--- config.mk ---
export PLATFORM = ihp-sg13g2
export DESIGN_NAME = reg_file_banked_flat
export DESIGN_NICKNAME = d
export VERILOG_FILES = /design/src/rtl/reg_file_banked_pkg.sv /design/src/rtl/reg_file_banked_if.sv /design/src/rtl/reg_file_read_port.sv /design/src/rtl/reg_file_banked.sv /design/src/flat_wrapper.sv
export SDC_FILE = /design/constraint.sdc
export NUM_CORES = 1
export LEC_CHECK = 0
export BUFFER_PORTS_ARGS = -buffer_cell sg13g2_buf_1
export CAP_MARGIN = 30
export CORE_MARGIN = 20
export CORE_UTILIZATION = 45
export CTS_CLUSTER_SIZE = 5
export DETAILED_ROUTE_END_ITERATION = 7
export PLACE_DENSITY = 0.69
export SYNTH_ARGS = -nofsm -noshare
export SYNTH_HDL_FRONTEND = slang
export SYNTH_SLANG_ARGS = --single-unit
--- constraint.sdc ---
create_clock -name clk -period 1.4 [get_ports clk]
set_input_delay 0.28 -clock clk [delete_from_list [all_inputs] [get_ports clk]]
set_output_delay 0.28 -clock clk [all_outputs]
set_load 0.05 [all_outputs]
--- src/rtl/reg_file_banked_pkg.sv ---
// Shared processor datapath constants used by the register file.
// WORD_W     : datapath word width in bits
// REG_COUNT  : number of architectural registers
// REG_ADDR_W : register address width
// REG_ZERO   : address of the hard-wired zero register
package reg_file_banked_pkg;
  localparam int WORD_W     = 16;
  localparam int REG_COUNT  = 16;
  localparam int REG_ADDR_W = 4;
  localparam int REG_ZERO   = 0;
endpackage

--- src/rtl/reg_file_banked_if.sv ---
// Register file bus: two read ports, one write port, and the interrupt
// controller's save/restore controls plus shadow status.
// master : decode/writeback/interrupt side (drives addresses, write data, save/restore)
// slave  : the register file (drives read data, shadow_valid, busy_err)
interface reg_file_banked_if
  import reg_file_banked_pkg::*;
#(
  parameter int WIDTH = WORD_W,
  parameter int AW    = REG_ADDR_W
);
  logic [AW-1:0]    rd_addr_a;
  logic [WIDTH-1:0] rd_data_a;
  logic [AW-1:0]    rd_addr_b;
  logic [WIDTH-1:0] rd_data_b;
  logic             wr_en;
  logic [AW-1:0]    wr_addr;
  logic [WIDTH-1:0] wr_data;
  logic             save;
  logic             restore;
  logic             shadow_valid;
  logic             busy_err;

  modport master (
    output rd_addr_a, rd_addr_b, wr_en, wr_addr, wr_data, save, restore,
    input  rd_data_a, rd_data_b, shadow_valid, busy_err
  );

  modport slave (
    input  rd_addr_a, rd_addr_b, wr_en, wr_addr, wr_data, save, restore,
    output rd_data_a, rd_data_b, shadow_valid, busy_err
  );
endinterface

--- src/rtl/reg_file_read_port.sv ---
// One combinational read port of the register file.
// bank    : flattened main bank contents
// rd_addr : read address; rd_data : read result (no latency)
// wr_en/wr_addr/wr_data : current write, used for write-first bypass
// Register 0 reads as zero when ZERO_REG is set, even if it is being written.
module reg_file_read_port
  import reg_file_banked_pkg::*;
#(
  parameter int WIDTH    = WORD_W,
  parameter int DEPTH    = REG_COUNT,
  parameter int AW       = REG_ADDR_W,
  parameter int ZERO_REG = 1,
  parameter int BYPASS   = 1
) (
  input  logic [DEPTH-1:0][WIDTH-1:0] bank,
  input  logic [AW-1:0]               rd_addr,
  input  logic                        wr_en,
  input  logic [AW-1:0]               wr_addr,
  input  logic [WIDTH-1:0]            wr_data,
  output logic [WIDTH-1:0]            rd_data
);
  localparam logic [AW-1:0] ZERO_ADDR = AW'(REG_ZERO);

  logic is_zero;
  logic bypass_hit;

  always_comb begin
    is_zero    = (ZERO_REG != 0) && (rd_addr == ZERO_ADDR);
    bypass_hit = (BYPASS != 0) && wr_en && (wr_addr == rd_addr);
    // The zero check comes first so a write to r0 can never leak through bypass.
    if (is_zero) begin
      rd_data = '0;
    end else if (bypass_hit) begin
      rd_data = wr_data;
    end else begin
      rd_data = bank[rd_addr];
    end
  end
endmodule

--- src/rtl/reg_file_banked.sv ---
// Banked register file for the 16-bit datapath.
// clk   : single clock, all state updates on the rising edge
// rst_n : synchronous active-low reset, clears both banks and status
// bus   : slave side of reg_file_banked_if (read ports A/B, write port,
//         save/restore, shadow_valid, busy_err)
// The shadow bank is a one-deep snapshot of the whole file used for
// interrupt context save/return; it is never readable directly.
module reg_file_banked
  import reg_file_banked_pkg::*;
#(
  parameter int WIDTH    = WORD_W,
  parameter int DEPTH    = REG_COUNT,
  parameter int ZERO_REG = 1,
  parameter int BYPASS   = 1
) (
  input  logic               clk,
  input  logic               rst_n,
  reg_file_banked_if.slave   bus
);
  localparam int AW = $clog2(DEPTH);
  localparam logic [AW-1:0] ZERO_ADDR = AW'(REG_ZERO);

  logic [DEPTH-1:0][WIDTH-1:0] main_reg;
  logic [DEPTH-1:0][WIDTH-1:0] shadow_reg;
  logic                        shadow_valid_reg;
  logic                        busy_err_reg;

  logic                        wr_ok;
  logic                        do_save;
  logic                        do_restore;

  logic [1:0][AW-1:0]          rd_addr;
  logic [1:0][WIDTH-1:0]       rd_data;

  // Writes to the zero register are dropped before they reach the bank.
  assign wr_ok      = bus.wr_en && !((ZERO_REG != 0) && (bus.wr_addr == ZERO_ADDR));
  // Simultaneous save and restore cancels both.
  assign do_save    = bus.save && !bus.restore;
  assign do_restore = bus.restore && !bus.save;

  always_ff @(posedge clk) begin
    if (!rst_n) begin
      main_reg         <= '0;
      shadow_reg       <= '0;
      shadow_valid_reg <= 1'b0;
      busy_err_reg     <= 1'b0;
    end else begin
      busy_err_reg <= bus.save && bus.restore;
      if (do_save) begin
        // Captures pre-edge contents, so a concurrent write is not snapshotted.
        shadow_reg       <= main_reg;
        shadow_valid_reg <= 1'b1;
      end
      if (do_restore) begin
        main_reg         <= shadow_reg;
        shadow_valid_reg <= 1'b0;
      end
      // Placed after the restore copy so a concurrent write wins for its address.
      if (wr_ok) begin
        main_reg[bus.wr_addr] <= bus.wr_data;
      end
    end
  end

  assign rd_addr[0]       = bus.rd_addr_a;
  assign rd_addr[1]       = bus.rd_addr_b;
  assign bus.rd_data_a    = rd_data[0];
  assign bus.rd_data_b    = rd_data[1];
  assign bus.shadow_valid = shadow_valid_reg;
  assign bus.busy_err     = busy_err_reg;

  generate
    for (genvar gi = 0; gi < 2; gi++) begin : g_rd_port
      reg_file_read_port #(
        .WIDTH    (WIDTH),
        .DEPTH    (DEPTH),
        .AW       (AW),
        .ZERO_REG (ZERO_REG),
        .BYPASS   (BYPASS)
      ) u_rd_port (
        .bank    (main_reg),
        .rd_addr (rd_addr[gi]),
        .wr_en   (bus.wr_en),
        .wr_addr (bus.wr_addr),
        .wr_data (bus.wr_data),
        .rd_data (rd_data[gi])
      );
    end
  endgenerate
endmodule

--- src/flat_wrapper.sv ---
// flat-port wrapper written by rule: the top's interface ports become plain ports
module reg_file_banked_flat import reg_file_banked_pkg::*;
#(
  parameter int WIDTH    = WORD_W,
  parameter int DEPTH    = REG_COUNT,
  parameter int ZERO_REG = 1,
  parameter int BYPASS   = 1
)
  (clk, rst_n, bus_rd_addr_a, bus_rd_addr_b, bus_wr_en, bus_wr_addr, bus_wr_data, bus_save, bus_restore, bus_rd_data_a, bus_rd_data_b, bus_shadow_valid, bus_busy_err);
  reg_file_banked_if #(.WIDTH(WIDTH), .AW(4)) bus_i ();
  input  logic clk;
  input  logic rst_n;
  input wire logic [$bits(bus_i.rd_addr_a)-1:0] bus_rd_addr_a;
  input wire logic [$bits(bus_i.rd_addr_b)-1:0] bus_rd_addr_b;
  input wire logic [$bits(bus_i.wr_en)-1:0] bus_wr_en;
  input wire logic [$bits(bus_i.wr_addr)-1:0] bus_wr_addr;
  input wire logic [$bits(bus_i.wr_data)-1:0] bus_wr_data;
  input wire logic [$bits(bus_i.save)-1:0] bus_save;
  input wire logic [$bits(bus_i.restore)-1:0] bus_restore;
  output wire logic [$bits(bus_i.rd_data_a)-1:0] bus_rd_data_a;
  output wire logic [$bits(bus_i.rd_data_b)-1:0] bus_rd_data_b;
  output wire logic [$bits(bus_i.shadow_valid)-1:0] bus_shadow_valid;
  output wire logic [$bits(bus_i.busy_err)-1:0] bus_busy_err;
  assign bus_i.rd_addr_a = bus_rd_addr_a;
  assign bus_i.rd_addr_b = bus_rd_addr_b;
  assign bus_i.wr_en = bus_wr_en;
  assign bus_i.wr_addr = bus_wr_addr;
  assign bus_i.wr_data = bus_wr_data;
  assign bus_i.save = bus_save;
  assign bus_i.restore = bus_restore;
  assign bus_rd_data_a = bus_i.rd_data_a;
  assign bus_rd_data_b = bus_i.rd_data_b;
  assign bus_shadow_valid = bus_i.shadow_valid;
  assign bus_busy_err = bus_i.busy_err;
  reg_file_banked #(.WIDTH(WIDTH), .DEPTH(DEPTH), .ZERO_REG(ZERO_REG), .BYPASS(BYPASS)) u_core (.clk(clk), .rst_n(rst_n), .bus(bus_i));
endmodule
--- ihp-sg13g2_excerpts/config.mk ---
# Some lines of ihp-sg13g2/config.mk
# A value set with ?= is a default, which the design's own settings replace.
export DONT_USE_CELLS += \
sg13g2_lgcp_1 \
sg13g2_sighold \
sg13g2_slgcp_1 \
sg13g2_dfrbp_2
export CORE_MARGIN ?= 17.5
export PLACE_DENSITY ?= 0.65
export MIN_ROUTING_LAYER    ?= Metal2
export MAX_ROUTING_LAYER    ?= Metal5
--- ihp-sg13g2_excerpts/tech.lef ---
# Some lines of ihp-sg13g2/lef/sg13g2_tech.lef
LAYER Metal2
  TYPE ROUTING ;
  DIRECTION VERTICAL ;
  PITCH 0.48 ;
  WIDTH 0.20 ;
END Metal2
LAYER Metal3
  TYPE ROUTING ;
  DIRECTION HORIZONTAL ;
  PITCH 0.42 ;
  WIDTH 0.20 ;
END Metal3
LAYER Metal4
  TYPE ROUTING ;
  DIRECTION VERTICAL ;
  PITCH 0.48 ;
  WIDTH 0.20 ;
END Metal4
LAYER Metal5
  TYPE ROUTING ;
  DIRECTION HORIZONTAL ;
  PITCH 0.42 ;
  WIDTH 0.20 ;
END Metal5
# Some lines of ihp-sg13g2/lef/sg13g2_stdcell.lef
SITE CoreSite
  CLASS CORE ;
  SIZE 0.48 BY 3.78 ;
END CoreSite
--- ihp-sg13g2_excerpts/setRC.tcl ---
# Some lines of ihp-sg13g2/setRC.tcl
# kohm/um and pF/um, for estimates until the routed wires are extracted.
set_layer_rc -layer Metal2 -resistance 2.53519E-03 -capacitance 1.69121E-04
set_layer_rc -layer Metal3 -resistance 1.54329E-03 -capacitance 1.82832E-04
set_layer_rc -layer Metal4 -resistance 6.31424E-04 -capacitance 1.66454E-04
set_layer_rc -layer Metal5 -resistance 6.84051E-04 -capacitance 8.57431E-05
set_wire_rc -signal -resistance 2.07259E-03 -capacitance 1.73072E-04
set_wire_rc -clock -resistance 2.48603E-03 -capacitance 1.44812E-04
--- ihp-sg13g2_excerpts/cells.lib ---
/* Parts of the Liberty data used for synthesis and timing (excerpt, values as in the source).
   Cells: for some kinds of gate, the type with the most instances after synthesis of run 1. It also
   covers part of the worst setup path after synthesis of run 1. Delay tables are given for some
   arcs of that path. Of an arc's conditions, only those that set its delay on the path are kept.
   Further tables are examples, with their first few index points only. Everything else is left out.
   */
/* ihp-sg13g2/lib/sg13g2_stdcell_typ_1p20V_25C.lib */
library (sg13g2_stdcell_typ_1p20V_25C) {
  delay_model : table_lookup;
  capacitive_load_unit (1,pf);
  leakage_power_unit : "1pW";
  time_unit : "1ns";
  voltage_unit : "1V";
  nom_temperature : 25;
  nom_voltage : 1.2;
  operating_conditions (sg13g2_stdcell_typ_1p20V_25C) {
    process : 1;
    temperature : 25;
    voltage : 1.2;
  }
  lu_table_template (TIMING_DELAY_7x7ds1) {
    variable_1 : input_net_transition;
    variable_2 : total_output_net_capacitance;
  }
  power_lut_template (passive_POWER_7x1ds1) {
    variable_1 : input_transition_time;
  }
  cell (sg13g2_a21o_2) {
    area : 14.5152;
    pin (X) {
      direction : "output";
      function : "((A1*A2)+B1)";
      timing () {
        related_pin : "A2";
        timing_sense : positive_unate;
        timing_type : combinational;
        when : "!B1";
        cell_fall (TIMING_DELAY_7x7ds1) {
          index_1 ("0.0186, 0.0966, 0.174, 0.3294, 0.6408, 1.263, 2.5074");
          index_2 ("0.001, 0.0468, 0.078, 0.1296, 0.216, 0.36, 0.6");
          values ( \
            "0.125686, 0.20309, 0.240472, 0.299287, 0.395544, 0.555108, 0.820235", \
            "0.157745, 0.235208, 0.272843, 0.331811, 0.428148, 0.587693, 0.852965", \
            "0.181923, 0.260682, 0.298425, 0.357373, 0.453859, 0.613546, 0.879225", \
            "0.220643, 0.302597, 0.340748, 0.400041, 0.496714, 0.656309, 0.921652", \
            "0.276506, 0.365277, 0.404699, 0.464447, 0.561327, 0.721176, 0.986744", \
            "0.351383, 0.452572, 0.494407, 0.556506, 0.653205, 0.812405, 1.07823", \
            "0.454131, 0.574304, 0.621021, 0.686321, 0.785019, 0.94519, 1.20977" \
          );
        }
      }
    }
    pin (A1) {
      direction : "input";
      capacitance : 0.00289873;
    }
    pin (A2) {
      direction : "input";
      capacitance : 0.00289238;
    }
    pin (B1) {
      direction : "input";
      capacitance : 0.00274853;
    }
  }
  cell (sg13g2_and2_1) {
    area : 9.072;
    cell_leakage_power : 137.61;
    pin (X) {
      direction : "output";
      function : "(A*B)";
    }
    pin (A) {
      direction : "input";
      capacitance : 0.00254256;
    }
    pin (B) {
      direction : "input";
      capacitance : 0.00253612;
    }
  }
  cell (sg13g2_buf_8) {
    area : 23.5872;
    cell_leakage_power : 692.69;
    pin (X) {
      direction : "output";
      function : "A";
      timing () {
        related_pin : "A";
        timing_sense : positive_unate;
        timing_type : combinational;
        cell_fall (TIMING_DELAY_7x7ds1) {
          index_1 ("0.0186, 0.0966, 0.174, 0.3294, 0.6408, 1.263, 2.5074");
          index_2 ("0.001, 0.1872, 0.312, 0.5184, 0.864, 1.44, 2.4");
          values ( \
            "0.0630408, 0.128584, 0.164302, 0.222447, 0.319423, 0.480942, 0.749679", \
            "0.100198, 0.166951, 0.202729, 0.260967, 0.357986, 0.519298, 0.787991", \
            "0.124937, 0.193854, 0.229647, 0.287936, 0.384826, 0.546217, 0.814808", \
            "0.160674, 0.234479, 0.270332, 0.328381, 0.425315, 0.58644, 0.855168", \
            "0.209615, 0.292884, 0.329405, 0.386781, 0.483137, 0.643491, 0.912004", \
            "0.270826, 0.368124, 0.405768, 0.465241, 0.5607, 0.720198, 0.98756", \
            "0.347584, 0.465706, 0.509064, 0.569767, 0.666411, 0.82741, 1.09411" \
          );
        }
      }
    }
    pin (A) {
      direction : "input";
      capacitance : 0.00856578;
    }
  }
  cell (sg13g2_dfrbpq_1) {
    area : 48.9888;
    cell_leakage_power : 510.516;
    pin (Q) {
      direction : "output";
      function : "IQ";
    }
    pin (CLK) {
      direction : "input";
      capacitance : 0.00276968;
      internal_power () {
        rise_power (passive_POWER_7x1ds1) {
          index_1 ("0.0186, 0.0966, 0.174");
          values ( \
            "0.0110468, 0.0106605, 0.0106869" \
          );
        }
      }
    }
    pin (D) {
      direction : "input";
      capacitance : 0.00141962;
    }
    pin (RESET_B) {
      direction : "input";
      capacitance : 0.00508666;
    }
    ff (IQ,IQN) {
      clear : "RESET_B'";
      clocked_on : "CLK";
      next_state : "D";
    }
  }
  cell (sg13g2_mux2_1) {
    area : 18.144;
    cell_leakage_power : 246.339;
    pin (X) {
      direction : "output";
      function : "(!S*A0)+(S*A1)";
    }
    pin (A0) {
      direction : "input";
      capacitance : 0.00278055;
    }
    pin (A1) {
      direction : "input";
      capacitance : 0.00288461;
    }
    pin (S) {
      direction : "input";
      capacitance : 0.00505031;
    }
  }
}
* Cells and area after synthesis of run 1, for the excerpt's cell types
** Cells by type
- mux2_1 :: count 752, area of all instances 13644.3 um^2
- and2_1 :: count 547, area of all instances 4962.4 um^2
- dfrbpq_1 :: count 514, area of all instances 25180.2 um^2
- buf_8 :: count 67, area of all instances 1580.3 um^2
- a21o_2 :: count 2, area of all instances 29.0 um^2
- other types (28) :: count 505, area of all instances 10091.2 um^2
- total :: count 2387, area of all instances 55487.5 um^2

* Cell delays on the worst setup path before layout of run 1
No wires, ideal clock.
** Launch
- Kind :: input to output
- Input arrival :: 0.2800 ns
** Arc by arc
- buf_8 :: arc A->X, transitions fall->fall, input slew 0.0000 ns, output load 0.0374 pF, arc delay 0.0669 ns, output arrival 0.3469 ns
- xnor2_1 :: arc B->Y, transitions fall->fall, input slew 0.0289 ns, output load 0.0025 pF, arc delay 0.0822 ns, output arrival 0.4291 ns
- and2_1 :: arc B->X, transitions fall->fall, input slew 0.0372 ns, output load 0.0084 pF, arc delay 0.0888 ns, output arrival 0.5180 ns
- buf_8 :: arc A->X, transitions fall->fall, input slew 0.0373 ns, output load 0.0252 pF, arc delay 0.0805 ns, output arrival 0.5985 ns
- a21o_2 :: arc A2->X, transitions fall->fall, input slew 0.0256 ns, output load 0.0084 pF, arc delay 0.1411 ns, output arrival 0.7396 ns
- buf_8 :: arc A->X, transitions fall->fall, input slew 0.0388 ns, output load 0.0248 pF, arc delay 0.0811 ns, output arrival 0.8207 ns
- buf_8 :: arc A->X, transitions fall->fall, input slew 0.0255 ns, output load 0.0328 pF, arc delay 0.0776 ns, output arrival 0.8982 ns
- o21ai_1 :: arc A1->Y, transitions fall->rise, input slew 0.0280 ns, output load 0.0500 pF, arc delay 0.4104 ns, output arrival 1.3087 ns
** At the end point
- Arrival :: 1.3087 ns
- Required time :: 1.1200 ns
- Slack :: -0.1887 ns

==> impl_metrics.tcl, run 1 <==
set metrics [dict create \
    cp_cell_sequence "buf_16 > buf_16 > buf_16 > xor2_1 > nor3_2 > buf_8 > nand4_1 > o21ai_1 > buf_8" \
    grt_usage_pct 10.38 \
    route.metal3.wl_um 56240 \
    maxCapViolations 0 \
    grt_overflow_total 0 \
    cts_tree "built" \
    drt_wl_total_um 123700 \
    fin_crit_ns 1.808 \
    power_density_nw_per_um2 603.1 \
    fillers 5911 \
    io_pins 67 \
    synth_comb_area_leader "multiplexers" \
    finalSetupViolCount 32 \
    antenna_found_initial 1 \
    path_common_cell "buf_16" \
    synth_xor_area_share_pct 0.2093 \
    ys.warnings.count 1 \
    clk_pin_slew_ns 0.02 \
    slew_viol_final 0 \
    drc 0 \
    clock_path_buffers 3 \
    grt_pass1_wl_um 181300 \
    metal2Wirelength_um 62860 \
    port_buffers 66 \
    cp.required_ns 1.12 \
    clock_skew_ns 0.03454 \
    end_kind "primary output" \
    relSlewSlack_pct 82.96 \
    firstDrtPassIters 5 \
    vias_per_cell 6.223 \
    die_x_um 391.2 \
    cts.sinks 514 \
    final_util_pct 56.99 \
    critPathBufInv 5 \
    die-area_um2 153000 \
    path_max_fanout 8 \
    regToRegStartpoint "u_core.main_reg[221]" \
    synth-simple-area-share_pct 10.48 \
    area_growth_pct 25.31 \
    vias 21027 \
    fin_tns_setup_ns -9.171 \
    cpPeakStageDelay_ns 0.25 \
    finalCritPeriodShare_pct 129.1 \
    core.rowCount 92 \
    setup_slack_ns -0.4078 \
    netlist_area_um2 55490 \
    cts_root_buf "buf_16" \
    worstSetupPathType "input port to primary output" \
    worstReg2RegEnd "u_core.main_reg[221]" \
    cpLargestDelayFamily "buffers and inverters" \
    hold_violations 0 \
    start_kind "input port" \
    wl_per_cell_um 36.61 \
    rr_worst_depth 4 \
    avgSynthCellArea_um2 23.25 \
    dr_wl_metal4_um 4133 \
    start_util_pct 45.48 \
    worstHoldPathCells 3 \
    synth_cells 2387 \
    cts_max_level 4 \
    worstMarginPinSlew_ns 0.4274 \
    hold_class "input port to register" \
    num_antenna_cells 0 \
    drv_fanout 1 \
    status "finished, violations left" \
    placed_area_um2 62090 \
    routabilityCongestion 0.5062 \
    slowest_stage "o21ai_1" \
    synthDistinctLibCells 33 \
    core_um2 122000 \
    holdWs_ns 0.1521 \
    cts-buffers-inserted 120 \
    dr.first_iter.drc_count 1295 \
    peakVddDrop_mv 16.95 \
    seq_area_frac_synth_pct 45.38 \
    drive_above_1_share_pct 19.35 \
    final_antenna_net_count 0 \
    cp.arrival_ns 1.53 \
    min_from "bus_restore" \
    violations "max-fanout violations, negative setup slack" \
    nNetsFinal 3404 \
    hpwlAfterDp_um 91650 \
    clkLatencyLatePin_ns 0.37 \
    yosys_most_used_dff "dfrbpq_1" \
    die_h_um 391.2 \
    fmax_ghz 0.5532 \
    n_tap_cell 0 \
    muxShareOfSynthArea_pct 33.38 \
    ys_seq_elements 514 \
    layout.cells.most_common "mux2_1" \
    grt_pass1_vias 22194 \
    grt_max_degree 17 \
    topRoutingLayerUsed "Metal5" \
    p_leak_nw 3920 \
    rrSetupSlack_ns 0.68 \
    holdPathEnd "u_core.bus.busy_err" \
    synth-compound-area-share_pct 1.935 \
    final_cell_mix "mux2_1, and2_1, tiehi, dfrbpq_1, buf_1" \
    fin_area_um2 69540 \
    rsz0062_at_grt "true" \
]
-- worst min-delay path: stages --
cell and delay [ns]:
buf_1 0.06, buf_1 0.07, and3_1 0.07
-- area by class of cell --
class / instances / area, um2 / share of cell area, %
Multi-Input combinational cell: 1610 / 25580 / 36.79
Sequential cell: 514 / 25430 / 36.56
Timing Repair Buffer: 604 / 8900 / 12.80
Clock buffer: 129 / 5851 / 8.415
Tie cell: 514 / 3730 / 5.365
Inverter: 7 / 38.10 / 0.05480
Clock inverter: 1 / 5.443 / 0.007828
-- through the flow --
step | total power, mW | std cells | setup slack, ns
final | 41.93 | 3379 | -0.4078
after global routing | 42.79 | 3379 | -0.4710
after CTS | 41.92 | 3364 | -0.3980
after detailed placement | 23.00 | 3184 | -0.8585
after global placement | 22.96 | 3180 | -0.5581
after floorplan | 22.28 | 2900 | -0.1592
-- timing repair --
item | CTS | global route
hold endpoints to repair | 0 | 1
gates resized for setup | 210 | 37
setup buffers | 54 | 17
hold buffers | 0 | 1
pin swaps | 63 | 31
setup endpoints to repair | 32 | 32
-- power breakdown --
group	internal [mW]	switching, mW	total [mW]
Sequential	20.1	0.0608	20.1
Clock	13.3	5.51	18.8
Combinational	1.62	1.35	2.97
Total	35.0	6.92	41.9
-- how the worst max path moves through the flow --
stage                               from                 to  slack [ns]  depth (start not counted)
floorplan                 bus_wr_addr[1]  bus_rd_data_a[10]       -0.16                          8
global placement        bus_rd_addr_b[0]  bus_rd_data_b[12]       -0.56                          8
detailed placement      bus_rd_addr_b[0]   bus_rd_data_b[5]       -0.86                          9
CTS                 u_core.main_reg[141]  bus_rd_data_b[13]       -0.40                          5
global route         u_core.main_reg[90]  bus_rd_data_a[10]       -0.47                          6
finish                  bus_rd_addr_b[0]   bus_rd_data_b[5]       -0.41                          9
-- logic make-up (layout without fill, tap and decap cells) --
family / after synthesis / count (layout)
compound gates: 103 / 103
xor+xnor: 8 / 8
buf+inv: 262 / 741
flops: 514 / 514
mux: 880 / 880
other cells: 1 / 514
simple gates: 619 / 619
-- synth_stat cells, types with 3 or more instances --
| cell | instances | area (um2) |
|---|---|---|
| a22oi_1 | 62 | 672.6 |
| and2_1 | 547 | 4962 |
| buf_1 | 58 | 420.9 |
| buf_16 | 35 | 1588 |
| buf_2 | 43 | 390.1 |
| buf_4 | 52 | 754.8 |
| buf_8 | 67 | 1580 |
| dfrbpq_1 | 514 | 25180 |
| inv_1 | 7 | 38.10 |
| mux2_1 | 752 | 13640 |
| mux4_1 | 128 | 4877 |
| nand2b_2 | 3 | 43.55 |
| nand4_1 | 30 | 326.6 |
| nor2_1 | 4 | 29.03 |
| nor2_2 | 9 | 97.98 |
| nor2b_1 | 5 | 45.36 |
| nor3_2 | 8 | 130.6 |
| o21ai_1 | 35 | 317.5 |
| xor2_1 | 6 | 87.09 |
-- layer usage --
layer / track usage (%) / up-vias
Metal5: 0.1038 / -
Metal4: 0.4093 / 34
Metal3: 17.17 / 580
Metal2: 24.57 / 9889
Metal1: - / 10524
(Power assumes the default switching activity.)
==> run 2: changes to the inputs <==
==> constraint.sdc (replaced) <==
create_clock -name clk -period 1.4 [get_ports clk]
set_input_delay 0.14 -clock clk [delete_from_list [all_inputs] [get_ports clk]]
set_output_delay 0.14 -clock clk [all_outputs]
set_load 0.05 [all_outputs]
==> impl_metrics.tcl, run 2 (same netlist as run 1, synthesis figures left out) <==
set metrics [dict create \
    status "finished, violations left" \
    violations "max-fanout violations, negative setup slack" \
    vias_per_cell 6.101 \
    rrSetupSlack_ns 0.65 \
    slew_viol_final 0 \
    firstDrtPassIters 5 \
    cts_root_buf "buf_16" \
    finalCritPeriodShare_pct 108.3 \
    dp_cells 3165 \
    cts_tree "built" \
    maxCapViolations 0 \
    fmax_ghz 0.6593 \
    antenna_found_initial 4 \
    dp_slack_ns -0.8373 \
    cp.required_ns 1.26 \
    die_x_um 391.2 \
    final_antenna_net_count 0 \
    drive_above_1_share_pct 19.41 \
    die_h_um 391.2 \
    slowest_stage "o21ai_1" \
    min_from "bus_wr_data[8]" \
    peakVddDrop_mv 16.07 \
    cts_max_level 4 \
    io_pins 67 \
    cts.sinks 514 \
    n_tap_cell 0 \
    clkLatencyLatePin_ns 0.38 \
    start_util_pct 45.48 \
    hold_class "input port to register" \
    worstMarginPinSlew_ns 0.3949 \
    hpwlAfterDp_um 90760 \
    relSlewSlack_pct 84.25 \
    layout.area.seq_um2 25550 \
    hold_violations 0 \
    final_cell_mix "mux2_1, and2_1, tiehi, dfrbpq_1, buf_1" \
    rr_worst_depth 5 \
    fin_crit_ns 1.517 \
    clock_skew_ns 0.03957 \
    worst-path-stages 5 \
    end_kind "primary output" \
    fin_cells 3359 \
    num_antenna_cells 0 \
    finalSetupViolCount 27 \
    grt_max_degree 17 \
    setup_slack_ns -0.1168 \
    holdWs_ns 0.1750 \
    cp_cell_sequence "mux4_1 > a22oi_1 > and2_2 > o21ai_1 > buf_8" \
    die-area_um2 153000 \
    fillers 6029 \
    nNetsFinal 3384 \
    clock_path_buffers 3 \
    vias 20494 \
    grt_pass1_vias 21753 \
    cp.arrival_ns 1.38 \
    path_max_fanout 4 \
    power_density_nw_per_um2 608.5 \
    start_kind "register" \
    grt_pass1_wl_um 176400 \
    critPathBufInv 1 \
    fin_tns_setup_ns -1.087 \
    worstHoldPathCells 3 \
    worstReg2RegEnd "u_core.main_reg[22]" \
    drt_wl_total_um 120000 \
    multi_input_area_um2 25560 \
    worstSetupPathType "register to primary output" \
    p_leak_nw 3948 \
    routabilityCongestion 0.5037 \
    dr.first_iter.drc_count 1157 \
    cpPeakStageDelay_ns 0.21 \
    drc 0 \
    clk_pin_slew_ns 0.02 \
    cpLargestDelayFamily "compound AO/OA/AOI/OAI gates" \
    regToRegStartpoint "u_core.main_reg[22]" \
    rsz0062_at_grt "true" \
    drv_fanout 1 \
    core_um2 122000 \
    cts-buffers-inserted 120 \
    wl_per_cell_um 35.74 \
    grt_overflow_total 0 \
    holdPathEnd "u_core.main_reg[72]" \
    layout.cells.most_common "mux2_1" \
    grt_usage_pct 10.09 \
    area_growth_pct 23.44 \
    port_buffers 66 \
    core.rowCount 92 \
]
## run 2: where the power goes
group / total, mW / internal (mW) / switching (mW)
clock network: 18.8 / 13.3 / 5.47
logic: 2.75 / 1.44 / 1.30
registers: 20.1 / 20.1 / 0.0592
total: 41.7 / 34.8 / 6.84
## run 2: worst max-delay path by stage
stage | from | to
after floorplan | bus_rd_addr_a[2] | bus_rd_data_a[10]
after global placement | bus_rd_addr_b[1] | bus_rd_data_b[13]
after detailed placement | bus_rd_addr_a[0] | bus_rd_data_a[6]
after CTS | u_core.main_reg[141] | bus_rd_data_a[13]
after global routing | u_core.main_reg[141] | bus_rd_data_a[13]
final | u_core.main_reg[141] | bus_rd_data_a[13]
## run 2: timing repair
action	4_1_cts	5_1_grt
resized for setup	201	46
hold buffers	1	2
endpoints found under the hold margin	1	4
endpoints found under the setup margin	32	40
setup buffers	44	26
pin swaps	70	58
## run 2: per-stage QoR
step                total power [mW]  instance area (um2)  util [%]
finish                         41.68                68500     56.14
global route                   42.54                68500     56.14
floorplan                      22.24                59210         -
CTS                            41.68                68210     55.90
detailed placement             22.89                61490     50.39
global placement               22.85                61450     50.36
## run 2: area by class of cell
| type | count | area share (%) |
|---|---|---|
| inverter | 7 | 0.05563 |
| multi-input combinational | 1610 | 37.32 |
| timing repair buffer | 584 | 11.32 |
| clock inverter | 1 | 0.007947 |
| tie | 514 | 5.446 |
| clock buffer | 129 | 8.543 |
| sequential | 514 | 37.30 |
## run 2: tightest hold or removal path, cell delays in order
cell and delay (ns):
buf_1 0.14, mux2_1 0.15, and2_1 0.07
## run 2: per-layer routing
layer | routed length (um) | GRT usage (%) | vias to the layer above
Metal5 | 652 | 0.09934 | -
Metal4 | 3259 | 0.2237 | 31
Metal3 | 54460 | 16.73 | 488
Metal1 | - | - | 10478
Metal2 | 61670 | 24.00 | 9497
==> run 3: changes to the inputs <==
--- a/config.mk
+++ b/config.mk
@@ -11,6 +11,7 @@
 export CORE_UTILIZATION = 45
 export CTS_CLUSTER_SIZE = 5
 export DETAILED_ROUTE_END_ITERATION = 7
+export GPL_TIMING_DRIVEN = 0
 export PLACE_DENSITY = 0.69
 export SYNTH_ARGS = -nofsm -noshare
 export SYNTH_HDL_FRONTEND = slang
==> impl_metrics.tcl, run 3 (same netlist as run 1, synthesis figures left out) <==
set metrics [dict create \
    status "finished, violations left" \
    violations "max-fanout violations, negative setup slack" \
    power_density_nw_per_um2 614.6 \
    hold_violations 0 \
    placed_area_um2 60870 \
    finalSetupViolCount 32 \
    fin_cells 3307 \
    clock_path_buffers 3 \
    die_h_um 391.2 \
    fin_tns_setup_ns -8.558 \
    final_cell_mix "mux2_1, and2_1, tiehi, dfrbpq_1, buf_1" \
    hold_class "input port to register" \
    firstDrtPassIters 5 \
    worstSetupPathType "input port to primary output" \
    swShare_pct 16.88 \
    clk_pin_slew_ns 0.02 \
    grt_pass1_wl_um 197900 \
    grt_pass1_vias 22015 \
    fin_area_um2 68320 \
    antenna_found_initial 0 \
    end_kind "primary output" \
    cts_max_level 4 \
    total_power_mw 41.99 \
    grt_usage_pct 11.83 \
    finalCritPeriodShare_pct 128.1 \
    maxCapViolations 0 \
    fillers 6074 \
    routabilityCongestion 0.5700 \
    n_tap_cell 0 \
    cts_tree "built" \
    path_max_fanout 8 \
    cts_root_buf "buf_16" \
    wl_per_cell_um 42.90 \
    p_leak_nw 3946 \
    drc 0 \
    dp_cells 3128 \
    peakVddDrop_mv 26.26 \
    clkLatencyLatePin_ns 0.35 \
    start_util_pct 45.48 \
    fin_crit_ns 1.793 \
    grt_max_degree 17 \
    vias_per_cell 6.414 \
    die-area_um2 153000 \
    core_um2 122000 \
    final_antenna_net_count 0 \
    p_sw_mw 7.087 \
    cts.sinks 514 \
    drive_above_1_share_pct 17.08 \
    cts-buffers-inserted 120 \
    vias 21210 \
    start_kind "input port" \
    drt_wl_total_um 141900 \
    num_antenna_cells 0 \
    io_pins 67 \
    port_buffers 36 \
    nNetsFinal 3332 \
    layout.cells.most_common "mux2_1" \
    clkPwrFrac_pct 45.0 \
    grt_overflow_total 0 \
    rsz0062_at_grt "true" \
    clock_skew_ns 0.01592 \
    drv_fanout 1 \
    p_int_mw 34.90 \
    fmax_ghz 0.5577 \
    cp.required_ns 1.26 \
    dr.first_iter.drc_count 1571 \
    slew_viol_final 0 \
    worstMarginPinSlew_ns 0.4529 \
    final_util_pct 55.99 \
    combPwrFrac_pct 7.0 \
    cp.arrival_ns 1.65 \
    die_x_um 391.2 \
    setup_slack_ns -0.3931 \
    hpwlAfterDp_um 110900 \
    core.rowCount 92 \
    power_frac_seq_pct 48.0 \
    area_growth_pct 23.13 \
    relSlewSlack_pct 81.94 \
]
-- run 3: final cells by class --
type | instances | area, um2 | area share (%)
multi-input cells | 1610 | 25540 | 37.38
flip-flops and latches | 514 | 25410 | 37.19
clock inverters | 1 | 5.443 | 0.007967
inverters | 7 | 38.10 | 0.05577
tie cells | 514 | 3730 | 5.460
repair buffers | 277 | 2908 | 4.257
plain buffers | 255 | 4844 | 7.090
clock buffers | 129 | 5851 | 8.564
-- run 3: critical path: stages --
cell     delay (ns)
buf_8          0.07
buf_16         0.08
buf_16         0.08
buf_8          0.08
buf_8          0.09
mux4_1         0.32
a22oi_1        0.11
and2_1         0.10
o21ai_1        0.31
buf_4          0.25
-- run 3: final timing paths --
check / from / slack (ns) / endpoint / cells after the start
setup / recovery: bus_rd_addr_b[0] / -0.39 / bus_rd_data_b[8] / 10
hold / removal: bus_wr_data[6] / 0.07 / u_core.main_reg[70] / 3
setup reg to reg: u_core.main_reg[62] / 0.58 / u_core.main_reg[62] / 5
hold reg to reg: u_core.shadow_reg[218] / 0.38 / u_core.shadow_reg[218] / 2
-- run 3: routing by layer --
| layer | up-vias | wire (um) | GRT usage (%) | part of all wire [%] |
|---|---|---|---|---|
| Metal1 | 10381 | - | - | - |
| Metal2 | 9924 | 68140 | 27.31 | 48 |
| Metal3 | 846 | 65000 | 19.71 | 46 |
| Metal5 | - | 1057 | 0.2252 | 0.75 |
| Metal4 | 59 | 7664 | 0.8513 | 5.4 |
-- run 3: timing repair --
action / 4_1_cts / 5_1_grt
hold buffers: 1 / 2
setup buffers: 37 / 9
endpoints found under the hold margin: 1 / 4
resized for setup: 279 / 27
endpoints found under the setup margin: 101 / 37
pin swaps: 73 / 49
-- run 3: power by group through the flow --
stage	Clock [mW]	Combinational (mW)	Sequential, mW
detailed placement	0	2.77	20.3
global placement	0	2.56	20.3
CTS	18.9	2.91	20.1
finish	18.9	2.96	20.1
global route	19.5	3.10	20.1
floorplan	0	2.01	20.2
-- run 3: per-stage QoR --
step | worst slack, ns | hold slack (ns)
2_1_floorplan | 0.09134 | 0.2305
5_1_grt | -0.5135 | 0.01612
4_1_cts | -0.3763 | 0.0005309
3_5_place_dp | -1.169 | 0.3765
6_report | -0.3931 | 0.07175
3_3_place_gp | -0.3531 | 0.3763
